==> config.mk <==
export PLATFORM = ihp-sg13g2
export DESIGN_NAME = pgm_sched
export DESIGN_NICKNAME = d
export VERILOG_FILES = /design/src/rtl/pgm_sched.sv
export SDC_FILE = /design/constraint.sdc
export NUM_CORES = 1
export LEC_CHECK = 0
export BUFFER_PORTS_ARGS = -buffer_cell sg13g2_buf_2
export CAP_MARGIN = 20
export CORE_MARGIN = 22
export CORE_UTILIZATION = 40
export DETAILED_ROUTE_END_ITERATION = 8
export PLACE_DENSITY = 0.67
export SLEW_MARGIN = 20
export SYNTH_ARGS = -nofsm -noshare
export SYNTH_HDL_FRONTEND = slang
export SYNTH_SLANG_ARGS = --single-unit
==> constraint.sdc <==
create_clock -name clk -period 8.1 [get_ports clk]
set_input_delay 0.405 -clock clk [delete_from_list [all_inputs] [get_ports clk]]
set_output_delay 0.405 -clock clk [all_outputs]
set_load 0.02 [all_outputs]
==> src/rtl/pgm_sched.sv <==
// Packet-generation scheduler: paces pgm_rd start pulses by packet count and inter-packet gap,
// honouring downstream almost-full and a graceful stop request.
module pgm_sched #(
  parameter int unsigned CNT_W = 32,
  parameter int unsigned GAP_W = 16
) (
  input  logic             clk,
  input  logic             rst,
  input  logic             cfg_start,
  input  logic             cfg_stop,
  input  logic [CNT_W-1:0] cfg_pkt_num,
  input  logic [GAP_W-1:0] cfg_gap,
  input  logic             in_eop,
  input  logic             in_alf,
  output logic             out_start_flag,
  output logic             out_finish_flag,
  output logic             out_busy,
  output logic             out_done,
  output logic [CNT_W-1:0] out_pkt_cnt
);

  typedef enum logic [2:0] {StIdle, StIssue, StWaitEop, StGap, StDone} state_e;

  state_e           state_q, state_d;
  logic [CNT_W-1:0] pkt_num_q, pkt_num_d;
  logic [GAP_W-1:0] gap_q, gap_d;
  logic [CNT_W-1:0] issued_q, issued_d;
  logic [CNT_W-1:0] pkt_cnt_q, pkt_cnt_d;
  logic [GAP_W-1:0] gap_cnt_q, gap_cnt_d;
  logic             finish_q, finish_d;
  logic             stop_q, stop_d;
  logic             stop_pend;
  logic             start_pulse;

  // A stop pulse acts in the same cycle it arrives, not only once it is latched.
  assign stop_pend = stop_q | cfg_stop;

  always_comb begin
    state_d     = state_q;
    pkt_num_d   = pkt_num_q;
    gap_d       = gap_q;
    issued_d    = issued_q;
    pkt_cnt_d   = pkt_cnt_q;
    gap_cnt_d   = gap_cnt_q;
    finish_d    = finish_q;
    stop_d      = stop_q;
    start_pulse = 1'b0;

    unique case (state_q)
      StIdle, StDone: begin
        if (cfg_start && !cfg_stop) begin
          state_d   = StIssue;
          pkt_num_d = cfg_pkt_num;
          gap_d     = cfg_gap;
          issued_d  = '0;
          pkt_cnt_d = '0;
          finish_d  = 1'b0;
          stop_d    = 1'b0;
        end
      end

      StIssue: begin
        if (stop_pend) begin
          state_d  = StDone;
          finish_d = 1'b1;
          stop_d   = 1'b0;
        end else if (!in_alf) begin
          start_pulse = 1'b1;
          issued_d    = issued_q + CNT_W'(1);
          if ((pkt_num_q != '0) && (issued_d == pkt_num_q)) begin
            finish_d = 1'b1;
          end
          state_d = StWaitEop;
        end
      end

      StWaitEop: begin
        if (cfg_stop) begin
          stop_d = 1'b1;
        end
        // Let the in-flight packet finish whole, but mark it as the last one.
        if (stop_pend) begin
          finish_d = 1'b1;
        end
        if (in_eop) begin
          if (pkt_cnt_q != '1) begin
            pkt_cnt_d = pkt_cnt_q + CNT_W'(1);
          end
          if (finish_q || stop_pend) begin
            state_d  = StDone;
            finish_d = 1'b1;
            stop_d   = 1'b0;
          end else if (gap_q == '0) begin
            state_d = StIssue;
          end else begin
            state_d   = StGap;
            gap_cnt_d = gap_q;
          end
        end
      end

      StGap: begin
        if (stop_pend) begin
          state_d  = StDone;
          finish_d = 1'b1;
          stop_d   = 1'b0;
        end else begin
          gap_cnt_d = gap_cnt_q - GAP_W'(1);
          if (gap_cnt_q <= GAP_W'(1)) begin
            state_d = StIssue;
          end
        end
      end

      default: begin
        state_d = StIdle;
      end
    endcase
  end

  always_ff @(posedge clk or posedge rst) begin
    if (rst) begin
      state_q   <= StIdle;
      pkt_num_q <= '0;
      gap_q     <= '0;
      issued_q  <= '0;
      pkt_cnt_q <= '0;
      gap_cnt_q <= '0;
      finish_q  <= 1'b0;
      stop_q    <= 1'b0;
    end else begin
      state_q   <= state_d;
      pkt_num_q <= pkt_num_d;
      gap_q     <= gap_d;
      issued_q  <= issued_d;
      pkt_cnt_q <= pkt_cnt_d;
      gap_cnt_q <= gap_cnt_d;
      finish_q  <= finish_d;
      stop_q    <= stop_d;
    end
  end

  assign out_start_flag  = start_pulse;
  assign out_finish_flag = finish_q;
  assign out_busy        = (state_q != StIdle) && (state_q != StDone);
  assign out_done        = (state_q == StDone);
  assign out_pkt_cnt     = pkt_cnt_q;

endmodule
==> ihp-sg13g2_excerpts/config.mk <==
# Excerpt of ihp-sg13g2/config.mk
# The design's config.mk overrides what is set with ?=.
export DONT_USE_CELLS += \
sg13g2_lgcp_1 \
sg13g2_sighold \
sg13g2_slgcp_1 \
sg13g2_dfrbp_2
export IO_PLACER_V ?= Metal2
export IO_PLACER_H ?= Metal3
export CORE_MARGIN ?= 17.5
export PLACE_DENSITY ?= 0.65
export MIN_ROUTING_LAYER    ?= Metal2
export MAX_ROUTING_LAYER    ?= Metal5
==> ihp-sg13g2_excerpts/tech.lef <==
# Excerpt of ihp-sg13g2/lef/sg13g2_tech.lef
LAYER Metal2
  TYPE ROUTING ;
  DIRECTION VERTICAL ;
  PITCH 0.48 ;
  WIDTH 0.20 ;
END Metal2
LAYER Metal3
  TYPE ROUTING ;
  DIRECTION HORIZONTAL ;
  PITCH 0.42 ;
  WIDTH 0.20 ;
END Metal3
LAYER Metal4
  TYPE ROUTING ;
  DIRECTION VERTICAL ;
  PITCH 0.48 ;
  WIDTH 0.20 ;
END Metal4
LAYER Metal5
  TYPE ROUTING ;
  DIRECTION HORIZONTAL ;
  PITCH 0.42 ;
  WIDTH 0.20 ;
END Metal5
# Excerpt of ihp-sg13g2/lef/sg13g2_stdcell.lef
SITE CoreSite
  CLASS CORE ;
  SIZE 0.48 BY 3.78 ;
END CoreSite
==> ihp-sg13g2_excerpts/setRC.tcl <==
# Excerpt of ihp-sg13g2/setRC.tcl
# kohm/um and pF/um, for estimates until the routed wires are extracted.
set_layer_rc -layer Metal2 -resistance 2.53519E-03 -capacitance 1.69121E-04
set_layer_rc -layer Metal3 -resistance 1.54329E-03 -capacitance 1.82832E-04
set_layer_rc -layer Metal4 -resistance 6.31424E-04 -capacitance 1.66454E-04
set_layer_rc -layer Metal5 -resistance 6.84051E-04 -capacitance 8.57431E-05
set_wire_rc -signal -resistance 2.07259E-03 -capacitance 1.73072E-04
set_wire_rc -clock -resistance 2.48603E-03 -capacitance 1.44812E-04
==> ihp-sg13g2_excerpts/cells.lib <==
/* Parts of the Liberty data used for synthesis and timing (excerpt, values as in the source).
   Cells: for some kinds of gate, the type with the most instances after synthesis (run 1). Some
   cells of the worst setup path after layout (run 1) are included. Delay tables are given for some
   arcs of that path. Other cells, attributes and tables are omitted. */
/* ihp-sg13g2/lib/sg13g2_stdcell_typ_1p20V_25C.lib */
library (sg13g2_stdcell_typ_1p20V_25C) {
  delay_model : table_lookup;
  capacitive_load_unit (1,pf);
  leakage_power_unit : "1pW";
  time_unit : "1ns";
  voltage_unit : "1V";
  nom_temperature : 25;
  nom_voltage : 1.2;
  operating_conditions (sg13g2_stdcell_typ_1p20V_25C) {
    process : 1;
    temperature : 25;
    voltage : 1.2;
  }
  lu_table_template (TIMING_DELAY_7x7ds1) {
    variable_1 : input_net_transition;
    variable_2 : total_output_net_capacitance;
  }
  cell (sg13g2_buf_1) {
    area : 7.2576;
    cell_leakage_power : 110.317;
    pin (X) {
      direction : "output";
      function : "A";
      max_capacitance : 0.3;
    }
    pin (A) {
      direction : "input";
      capacitance : 0.00226339;
      rise_capacitance : 0.00229273;
      fall_capacitance : 0.00223405;
    }
  }
  cell (sg13g2_dfrbpq_1) {
    area : 48.9888;
    cell_leakage_power : 510.516;
    pin (Q) {
      direction : "output";
      function : "IQ";
      max_capacitance : 0.3;
      timing () {
        related_pin : "CLK";
        timing_sense : non_unate;
        timing_type : rising_edge;
        cell_rise (TIMING_DELAY_7x7ds1) {
          index_1 ("0.0186, 0.0966, 0.174, 0.3294, 0.6408, 1.263, 2.5074");
          index_2 ("0.001, 0.0234, 0.039, 0.0648, 0.108, 0.18, 0.3");
          values ( \
            "0.156312, 0.221556, 0.264872, 0.336742, 0.456284, 0.655461, 0.98727", \
            "0.193883, 0.259702, 0.303134, 0.374646, 0.494267, 0.693571, 1.02603", \
            "0.219552, 0.28525, 0.328671, 0.400172, 0.519756, 0.718981, 1.05283", \
            "0.258003, 0.323679, 0.367198, 0.438686, 0.558207, 0.75734, 1.0894", \
            "0.313349, 0.378983, 0.422406, 0.494019, 0.613563, 0.812697, 1.14462", \
            "0.389671, 0.455303, 0.498808, 0.570266, 0.689911, 0.889149, 1.22102", \
            "0.492522, 0.55849, 0.601935, 0.673454, 0.793027, 0.992345, 1.32417" \
          );
        }
      }
    }
    pin (CLK) {
      direction : "input";
      capacitance : 0.00276968;
      rise_capacitance : 0.00296935;
      fall_capacitance : 0.00253673;
    }
    pin (D) {
      direction : "input";
      capacitance : 0.00141962;
      rise_capacitance : 0.00140953;
      fall_capacitance : 0.00142972;
    }
    pin (RESET_B) {
      direction : "input";
      capacitance : 0.00508666;
      rise_capacitance : 0.00509659;
      fall_capacitance : 0.00507838;
    }
    ff (IQ,IQN) {
      clear : "RESET_B'";
      clocked_on : "CLK";
      next_state : "D";
    }
  }
  cell (sg13g2_nand2_1) {
    area : 7.2576;
    cell_leakage_power : 81.2456;
    pin (Y) {
      direction : "output";
      function : "!(A*B)";
      max_capacitance : 0.3;
    }
    pin (A) {
      direction : "input";
      capacitance : 0.00288593;
      rise_capacitance : 0.00292764;
      fall_capacitance : 0.00284422;
    }
    pin (B) {
      direction : "input";
      capacitance : 0.00297812;
      rise_capacitance : 0.00309603;
      fall_capacitance : 0.0028602;
    }
  }
  cell (sg13g2_nand3_1) {
    area : 9.072;
    pin (Y) {
      direction : "output";
      function : "!(A*B*C)";
      max_capacitance : 0.3;
      timing () {
        related_pin : "C";
        timing_sense : negative_unate;
        timing_type : combinational;
        cell_fall (TIMING_DELAY_7x7ds1) {
          index_1 ("0.0186, 0.0966, 0.174, 0.3294, 0.6408, 1.263, 2.5074");
          index_2 ("0.001, 0.0234, 0.039, 0.0648, 0.108, 0.18, 0.3");
          values ( \
            "0.0571511, 0.192513, 0.285443, 0.439264, 0.696317, 1.12471, 1.839", \
            "0.0828929, 0.223763, 0.317191, 0.471129, 0.728545, 1.15743, 1.87152", \
            "0.099889, 0.250183, 0.344842, 0.499122, 0.756678, 1.18554, 1.8998", \
            "0.123249, 0.295429, 0.395541, 0.55316, 0.811579, 1.24064, 1.95658", \
            "0.153729, 0.37037, 0.482429, 0.65214, 0.919915, 1.35218, 2.06685", \
            "0.191117, 0.4857, 0.621321, 0.817591, 1.11162, 1.56554, 2.29138", \
            "0.248953, 0.650458, 0.832689, 1.07665, 1.42319, 1.93123, 2.70611" \
          );
        }
      }
    }
    pin (A) {
      direction : "input";
      capacitance : 0.00287977;
      rise_capacitance : 0.00291574;
      fall_capacitance : 0.0028438;
    }
    pin (B) {
      direction : "input";
      capacitance : 0.00300949;
      rise_capacitance : 0.00311491;
      fall_capacitance : 0.00290407;
    }
    pin (C) {
      direction : "input";
      capacitance : 0.00297917;
      rise_capacitance : 0.00310025;
      fall_capacitance : 0.00285809;
    }
  }
  cell (sg13g2_o21ai_1) {
    area : 9.072;
    cell_leakage_power : 126.64;
    pin (Y) {
      direction : "output";
      function : "!((A1+A2)*B1)";
      max_capacitance : 0.3;
    }
    pin (A1) {
      direction : "input";
      capacitance : 0.00337155;
      rise_capacitance : 0.00346418;
      fall_capacitance : 0.00327892;
    }
    pin (A2) {
      direction : "input";
      capacitance : 0.0033406;
      rise_capacitance : 0.00352754;
      fall_capacitance : 0.00315366;
    }
    pin (B1) {
      direction : "input";
      capacitance : 0.00320963;
      rise_capacitance : 0.00329962;
      fall_capacitance : 0.00311964;
    }
  }
}
# The excerpt's cells in the synthesized netlist (run 1)
[synth_cell_usage]
columns = ["lib_cell", "n", "area_um2"]
rows = [
  ["o21ai_1", 137, 1242.9],
  ["dfrbpq_1", 133, 6515.5],
  ["buf_1", 67, 486.3],
  ["nand2_1", 65, 471.7],
  ["nand3_1", 52, 471.7],
  ["types not in the excerpt (27)", 459, 5112.4],
  ["all cells", 913, 14300.5],
]

# Worst setup path after layout (run 1), arc by arc
# With extracted wires. A load is pins plus wire; the timer also models wire resistance, so a delay can differ from the table's value at that load.
[layout_path_start]
path_type = "register -> register"
launch_clk_at_ns = 0.3692
[layout_path_arcs]
columns = ["lib_cell", "pins", "edges", "input_wire_delay_ns", "input_transition_ns", "load_pF", "cell_delay_ns", "t_out_ns"]
rows = [
  ["dfrbpq_1", "CLK to Q", "rise to rise", 0.0000, 0.0240, 0.0329, 0.2504, 0.6195],
  ["nand3_1", "C to Y", "rise to fall", 0.0003, 0.1386, 0.0274, 0.2619, 0.8816],
  ["or4_1", "A to X", "fall to fall", 0.0003, 0.2470, 0.0361, 0.3670, 1.2489],
  ["nor4_2", "C to Y", "fall to rise", 0.0005, 0.1424, 0.0295, 0.3001, 1.5495],
  ["mux2_1", "S to X", "rise to fall", 0.0006, 0.3071, 0.0039, 0.2280, 1.7781],
  ["a22oi_1", "B1 to Y", "fall to rise", 0.0000, 0.0382, 0.0108, 0.1231, 1.9012],
  ["and4_1", "B to X", "rise to rise", 0.0002, 0.1261, 0.0036, 0.1756, 2.0770],
  ["nand4_1", "A to Y", "rise to fall", 0.0000, 0.0416, 0.0068, 0.1116, 2.1886],
  ["a221oi_1", "B1 to Y", "fall to rise", 0.0001, 0.1104, 0.0020, 0.1345, 2.3232],
]
[layout_path_end]
t_arrival_ns = 2.3232
required_time_ns = 8.3270
path_slack_ns = 6.0037

==> results.toml, run 1 <==
[status]
outcome = "finished with violations"
violations = "fanout limit"

[route]
remaining_drc_errors = 0
dr.first_iter.drc_count = 298
wl_metal4_um = 790
vias = 6879
ant_nets = 0
vias_per_cell = 6.61
firstDrtPassIters = 4
route.layer.metal2.wl_mm = 14.2
wl_metal3_mm = 14.0
routed_wl_mm = 29.1
avgRoutedWirePerCell_um = 27.9

[floorplanning]
tap_cells = 0
num_rows = 49
die_area_um2 = 54300
design.portCount = 90
die_w_um = 233
die_h_um = 233
start_util = 0.409
fp.coreArea_um2 = 34900

[job]
drv_cap = 0

[logic_synthesis]
synth_area_leaders = "dfrbpq_1 (46%), o21ai_1 (8.7%), mux2_1 (7.1%)"
yosysSeqAreaShare = 0.456
synth_flop_cell = "dfrbpq_1"
ys_ff_latch = 133
yosys_warnings = 1
syn_nets = 967
netlist_area_um2 = 14300
postSynthAreaPerCell_um2 = 15.7
synth.distinct_cells = 32
synth_cells = 913
netlist.area_leader.share = 0.456
yosysTopAreaCell = "dfrbpq_1"

[sta]
setup_tns_ns = 0
worst_pin_slew_ns = 0.426
fin_crit_sh = 0.259
rsz0062_at_grt = "false"
period_needed_ns = 2.10
finalSetupViolCount = 0
slew_violations = 0
fanout_violations = 1
holdWs_ns = 0.197
finalHoldViolCount = 0
clock_skew_ns = 0.0131
max_freq_ghz = 0.477
maxSlewHeadroom = 0.830

[clocking]
cts_tree = "done"
worstSkewPairLatency_ns = 0.38
hold_buffers = 0
htreeDepth = 5
cts_resized = 0
cts.sinks = 133
cts_buffers = 49
cts-root-buf = "buf_8"
cts_setup_buffers = 0
clk_pin_slew_ns = 0.02
clk_path_buf_depth = 3

[finish]
multi_input_area_um2 = 6820
diodes = 0
utilization = 0.470
nFillCells = 2047
ff_latch_area_um2 = 6520
nets = 1092
area_growth_syn_to_layout_pct = 14.8
layout-drive-gt1-share = 0.139

[critical_path]
critPathKind = "flip-flop to flip-flop"
cp.required_ns = 8.33
cp-end-kind = "flip-flop"
worstPathMaxFanout = 7
cp-start-kind = "flip-flop"
worstPathArrival_ns = 2.32

[power]
finalPower_uw = 2610
ir_drop_mv = 3.44
p_per_area_nw_per_um2 = 159
p_leak_uw = 1.26

[placed_design]
dp_hpwl_mm = 22.5
io_buffers = 89
routabilityCongestion = 0.542

[global_route]
grt_pass1_wl_mm = 45.7
grt_max_degree = 17
grt_overflow = 0
grt_pass1_vias = 6970
antenna_found_initial = 0
track_usage = 0.0717

[min_path]
hold_path_class = "input pin to flip-flop"
-- flip-flops by register name, indices dropped and copies added, names as in the netlist --
| signal | flops |
|---|---|
| out_pkt_cnt | 32 |
| pkt_num_q | 32 |
| stop_q | 1 |
| state_q | 3 |
| gap_q | 16 |
| out_finish_flag | 1 |
| issued_q | 32 |
| gap_cnt_q | 16 |
-- report_power, final --
group / total [µW] / switching, µW / internal (µW)
combinational: 506 / 263 / 243
clock: 829 / 242 / 586
sequential: 1280 / 135 / 1140
-- per-layer routing --
layer   global-route usage  part of all wire
Metal3               0.124              0.48
Metal4            0.000242             0.027
Metal5                   0            0.0028
Metal2               0.167              0.49
-- through the flow --
stage / cell area (µm²) / setup WS [ns] / instances
detailed placement: 14900 / 6.00 / 987
finish: 16400 / 6.00 / 1041
floorplan: 14300 / 5.21 / 913
global route: 16400 / 5.81 / 1041
CTS: 16400 / 5.99 / 1041
global placement: 14900 / 6.07 / 987
-- critical path, cell delays in order, from the launching register on --
cell and delay [ns]:
dfrbpq_1 0.25, nand3_1 0.26, or4_1 0.37, nor4_2 0.30, mux2_1 0.23, a22oi_1 0.12, and4_1 0.18, nand4_1 0.11
a221oi_1 0.13
-- final cells by class --
class	instances	share of cell area
Multi-Input combinational cell	654	0.416
Sequential cell	133	0.397
Clock buffer	49	0.0916
Timing Repair Buffer	164	0.0823
Inverter	36	0.0119
Clock inverter	5	0.00166
-- synth_stat cells (all sizes together), types with 25 or more instances --
cell / number
nor4: 30
a21oi: 46
nor2: 58
dfrbpq: 133
mux2: 56
o21ai: 137
inv: 36
nand2: 65
nor3: 25
buf: 90
nand3: 52
nand4: 27
-- cell families (layout without fill, tap and decap cells) --
kind of cell,after synthesis,count (layout),synth area share
buffers and inverters,126,254,0.0672
multiplexers,56,56,0.0711
AO/OA/AOI/OAI,218,218,0.146
XOR/XNOR,34,34,0.0345
AND/OR/NAND/NOR,346,346,0.226
flip-flops,133,133,0.456
-- cells in the final DEF, fill, tap and decap left out --
master    netlist  layout
xnor2_1        20      20
nand2_1        65      65
nand2b_1       24      24
or2_1           4       4
a221oi_1        6       6
or3_1           3       3
nor2b_2         1       1
a21oi_1        46      46
dfrbpq_1      133     133
inv_1          36      41
and4_1         12      12
nand3_1        52      52
mux2_1         56      56
nor2_1         58      58
xor2_1         14      14
o21ai_1       137     137
nor4_1         25      25
or4_1           1       1
buf_1          67      75
nor4_2          5       5
buf_8           3      33
a22oi_1        16      16
buf_16          0      16
buf_2          15      89
nand4_1        27      27
nor2b_1        11      11
nor3_1         24      24
nor3_2          1       1
nand3b_1        9       9
and2_1         16      16
and3_1          8       8
a21o_1         13      13
-- final timing paths --
path,end,start,depth (start not counted),slack (ns)
setup / recovery,out_finish_flag$_DFFE_PP0P_,issued_q[2]$_DFFE_PP0P_,8,6.00
max in group asynchronous,out_pkt_cnt[6]$_DFFE_PP0P_,rst,6,6.71
setup reg to reg,out_finish_flag$_DFFE_PP0P_,issued_q[2]$_DFFE_PP0P_,8,6.00
hold reg to reg,stop_q$_DFFE_PP0P_,stop_q$_DFFE_PP0P_,2,0.29
hold / removal,pkt_num_q[16]$_DFFE_PP0P_,cfg_pkt_num[16],3,0.20
min in group asynchronous,pkt_num_q[12]$_DFFE_PP0P_,rst,2,0.31
No activity file was read; power rests on OpenSTA's default activity.
==> run 2: changes to the inputs <==
clock period = 2.04 ns   (was 8.1 ns; I/O delays follow)
==> results.toml, run 2 (synthesis results as in run 1) <==
[status]
outcome = "finished with violations"
violations = "fanout limit"

[sta]
fanout_violations = 1
maxSlewHeadroom = 0.800
finalSetupViolCount = 0
rsz0062_at_grt = "false"
period_needed_ns = 1.86
fin_crit_sh = 0.912
finalHoldViolCount = 0
slew_violations = 0
worst_pin_slew_ns = 0.501
clock_skew_ns = 0.00447
max_freq_ghz = 0.538
setup_tns_ns = 0

[finish]
layout_commonest_cell = "o21ai_1"
layout-drive-gt1-share = 0.137
nets = 1165
area_growth_syn_to_layout_pct = 21.8
mostFrequentLayoutCells = "o21ai_1 (137), dfrbpq_1 (133), buf_2 (96)"
stdcell_area_um2 = 17400
diodes = 0

[clocking]
worstSkewPairLatency_ns = 0.37
cts_tree = "done"
cts.sinks = 133
htreeDepth = 5
cts_buffers = 49
cts_resized = 0
clk_path_buf_depth = 3
cts-root-buf = "buf_8"
clk_pin_slew_ns = 0.03

[floorplanning]
die_area_um2 = 54300
num_rows = 49
die_w_um = 233
die_h_um = 233
tap_cells = 0
design.portCount = 90
fp.coreArea_um2 = 34900
start_util = 0.409

[critical_path]
critPathBufInv = 0
slowest_delay_ns = 0.33
cp_cell_sequence = "nand4_1, or4_1, nor4_2, mux2_1, a22oi_1, and4_1, nand4_1, a221oi_1"
cp-startpoint = "issued_q[11]$_DFFE_PP0P_"
cp.required_ns = 2.27
cpLargestDelayFamily = "simple AND/OR/NAND/NOR gates"
cp-end-kind = "flip-flop"
rr_startpoint = "issued_q[11]$_DFFE_PP0P_"
cp_slowest_cell = "or4_1"
cp_common_cell = "nand4_1"
worstPathArrival_ns = 2.09
cp-start-kind = "flip-flop"
critPathKind = "flip-flop to flip-flop"
worstPathMaxFanout = 8

[job]
drv_cap = 0

[route]
firstDrtPassIters = 5
routed_wl_mm = 30.2
avgRoutedWirePerCell_um = 27.1
ant_nets = 0
vias = 7148
vias_per_cell = 6.42
dr.first_iter.drc_count = 312
remaining_drc_errors = 0

[global_route]
grt_pass1_vias = 7182
grt_max_degree = 17
antenna_found_initial = 0
grt_overflow = 0
grt_pass1_wl_mm = 47.1
track_usage = 0.0737

[placed_design]
io_buffers = 89
dp_hpwl_mm = 22.7
placed_area_um2 = 15000
routabilityCongestion = 0.536

[min_path]
hold_start = "in_alf"
hold_path_class = "input pin to flip-flop"

[power]
ir_drop_mv = 10.7
p_leak_uw = 1.22
p_per_area_nw_per_um2 = 600
-- run 2: cell count changes in the layout (fill, tap and decap cells not counted) --
| cell | change |
|---|---|
| buf_1 | +15 |
| buf_2 | +7 |
| dlygate4sd3_1 | +51 |
| inv_1 | -1 |
| inv_2 | +1 |
-- run 2: where the power goes --
| group | switching [µW] | internal (µW) |
|---|---|---|
| Sequential | 522 | 4530 |
| Clock | 944 | 2330 |
| Combinational | 1090 | 1040 |
-- run 2: worst register-to-register path, delay by kind of cell (launching register included) --
family | cells | stage delay (ns)
compound gates | 2 | 0.23
flops | 1 | 0.26
mux | 1 | 0.21
simple gates | 5 | 1.03
-- run 2: final timing paths --
| check | slack, ns | end | depth (start not counted) |
|---|---|---|---|
| max | 0.18 | out_finish_flag$_DFFE_PP0P_ | 8 |
| min | 0.08 | state_q[1]$_DFFE_PP0P_ | 4 |
| max reg2reg | 0.18 | out_finish_flag$_DFFE_PP0P_ | 8 |
| min reg2reg | 0.30 | stop_q$_DFFE_PP0P_ | 2 |
| max in group asynchronous | 1.42 | out_pkt_cnt[4]$_DFFE_PP0P_ | 5 |
| min in group asynchronous | 0.12 | pkt_num_q[23]$_DFFE_PP0P_ | 3 |
-- run 2: stage by stage --
stage          total power [µW]  worst slack [ns]  std cells  utilization  hold WS (ns)
2_1_floorplan              6540             0.270        913            -         0.198
3_3_place_gp               7090             0.202       1007        0.431         0.269
3_5_place_dp               7130             0.164       1007        0.431         0.270
4_1_cts                   10500             0.154       1112        0.498        0.0540
5_1_grt                   10900           0.00361       1114        0.499        0.0746
6_report                  10400             0.180       1114        0.499        0.0750
-- run 2: layout make-up --
cell class / count / area [µm²]
flip-flops and latches: 133 / 6520
fillers: 1952 / 17500
multi-input cells: 654 / 6820
repair buffers: 237 / 2360
clock buffers: 49 / 1500
clock inverters: 5 / 27.2
inverters: 36 / 198
-- run 2: layer usage --
| metal | vias up | GRT usage | wire length (µm) |
|---|---|---|---|
| Metal1 | 3725 | - | - |
| Metal2 | 3271 | 0.175 | 15300 |
| Metal3 | 147 | 0.125 | 14100 |
| Metal4 | 5 | 0 | 718 |
| Metal5 | - | 0 | 39 |
-- run 2: timing repair --
| action | CTS | global route |
|---|---|---|
| hold endpoints to repair | 51 | 0 |
| endpoints found under the setup margin | 0 | 1 |
| hold buffers | 51 | 0 |
| setup buffers | 0 | 2 |
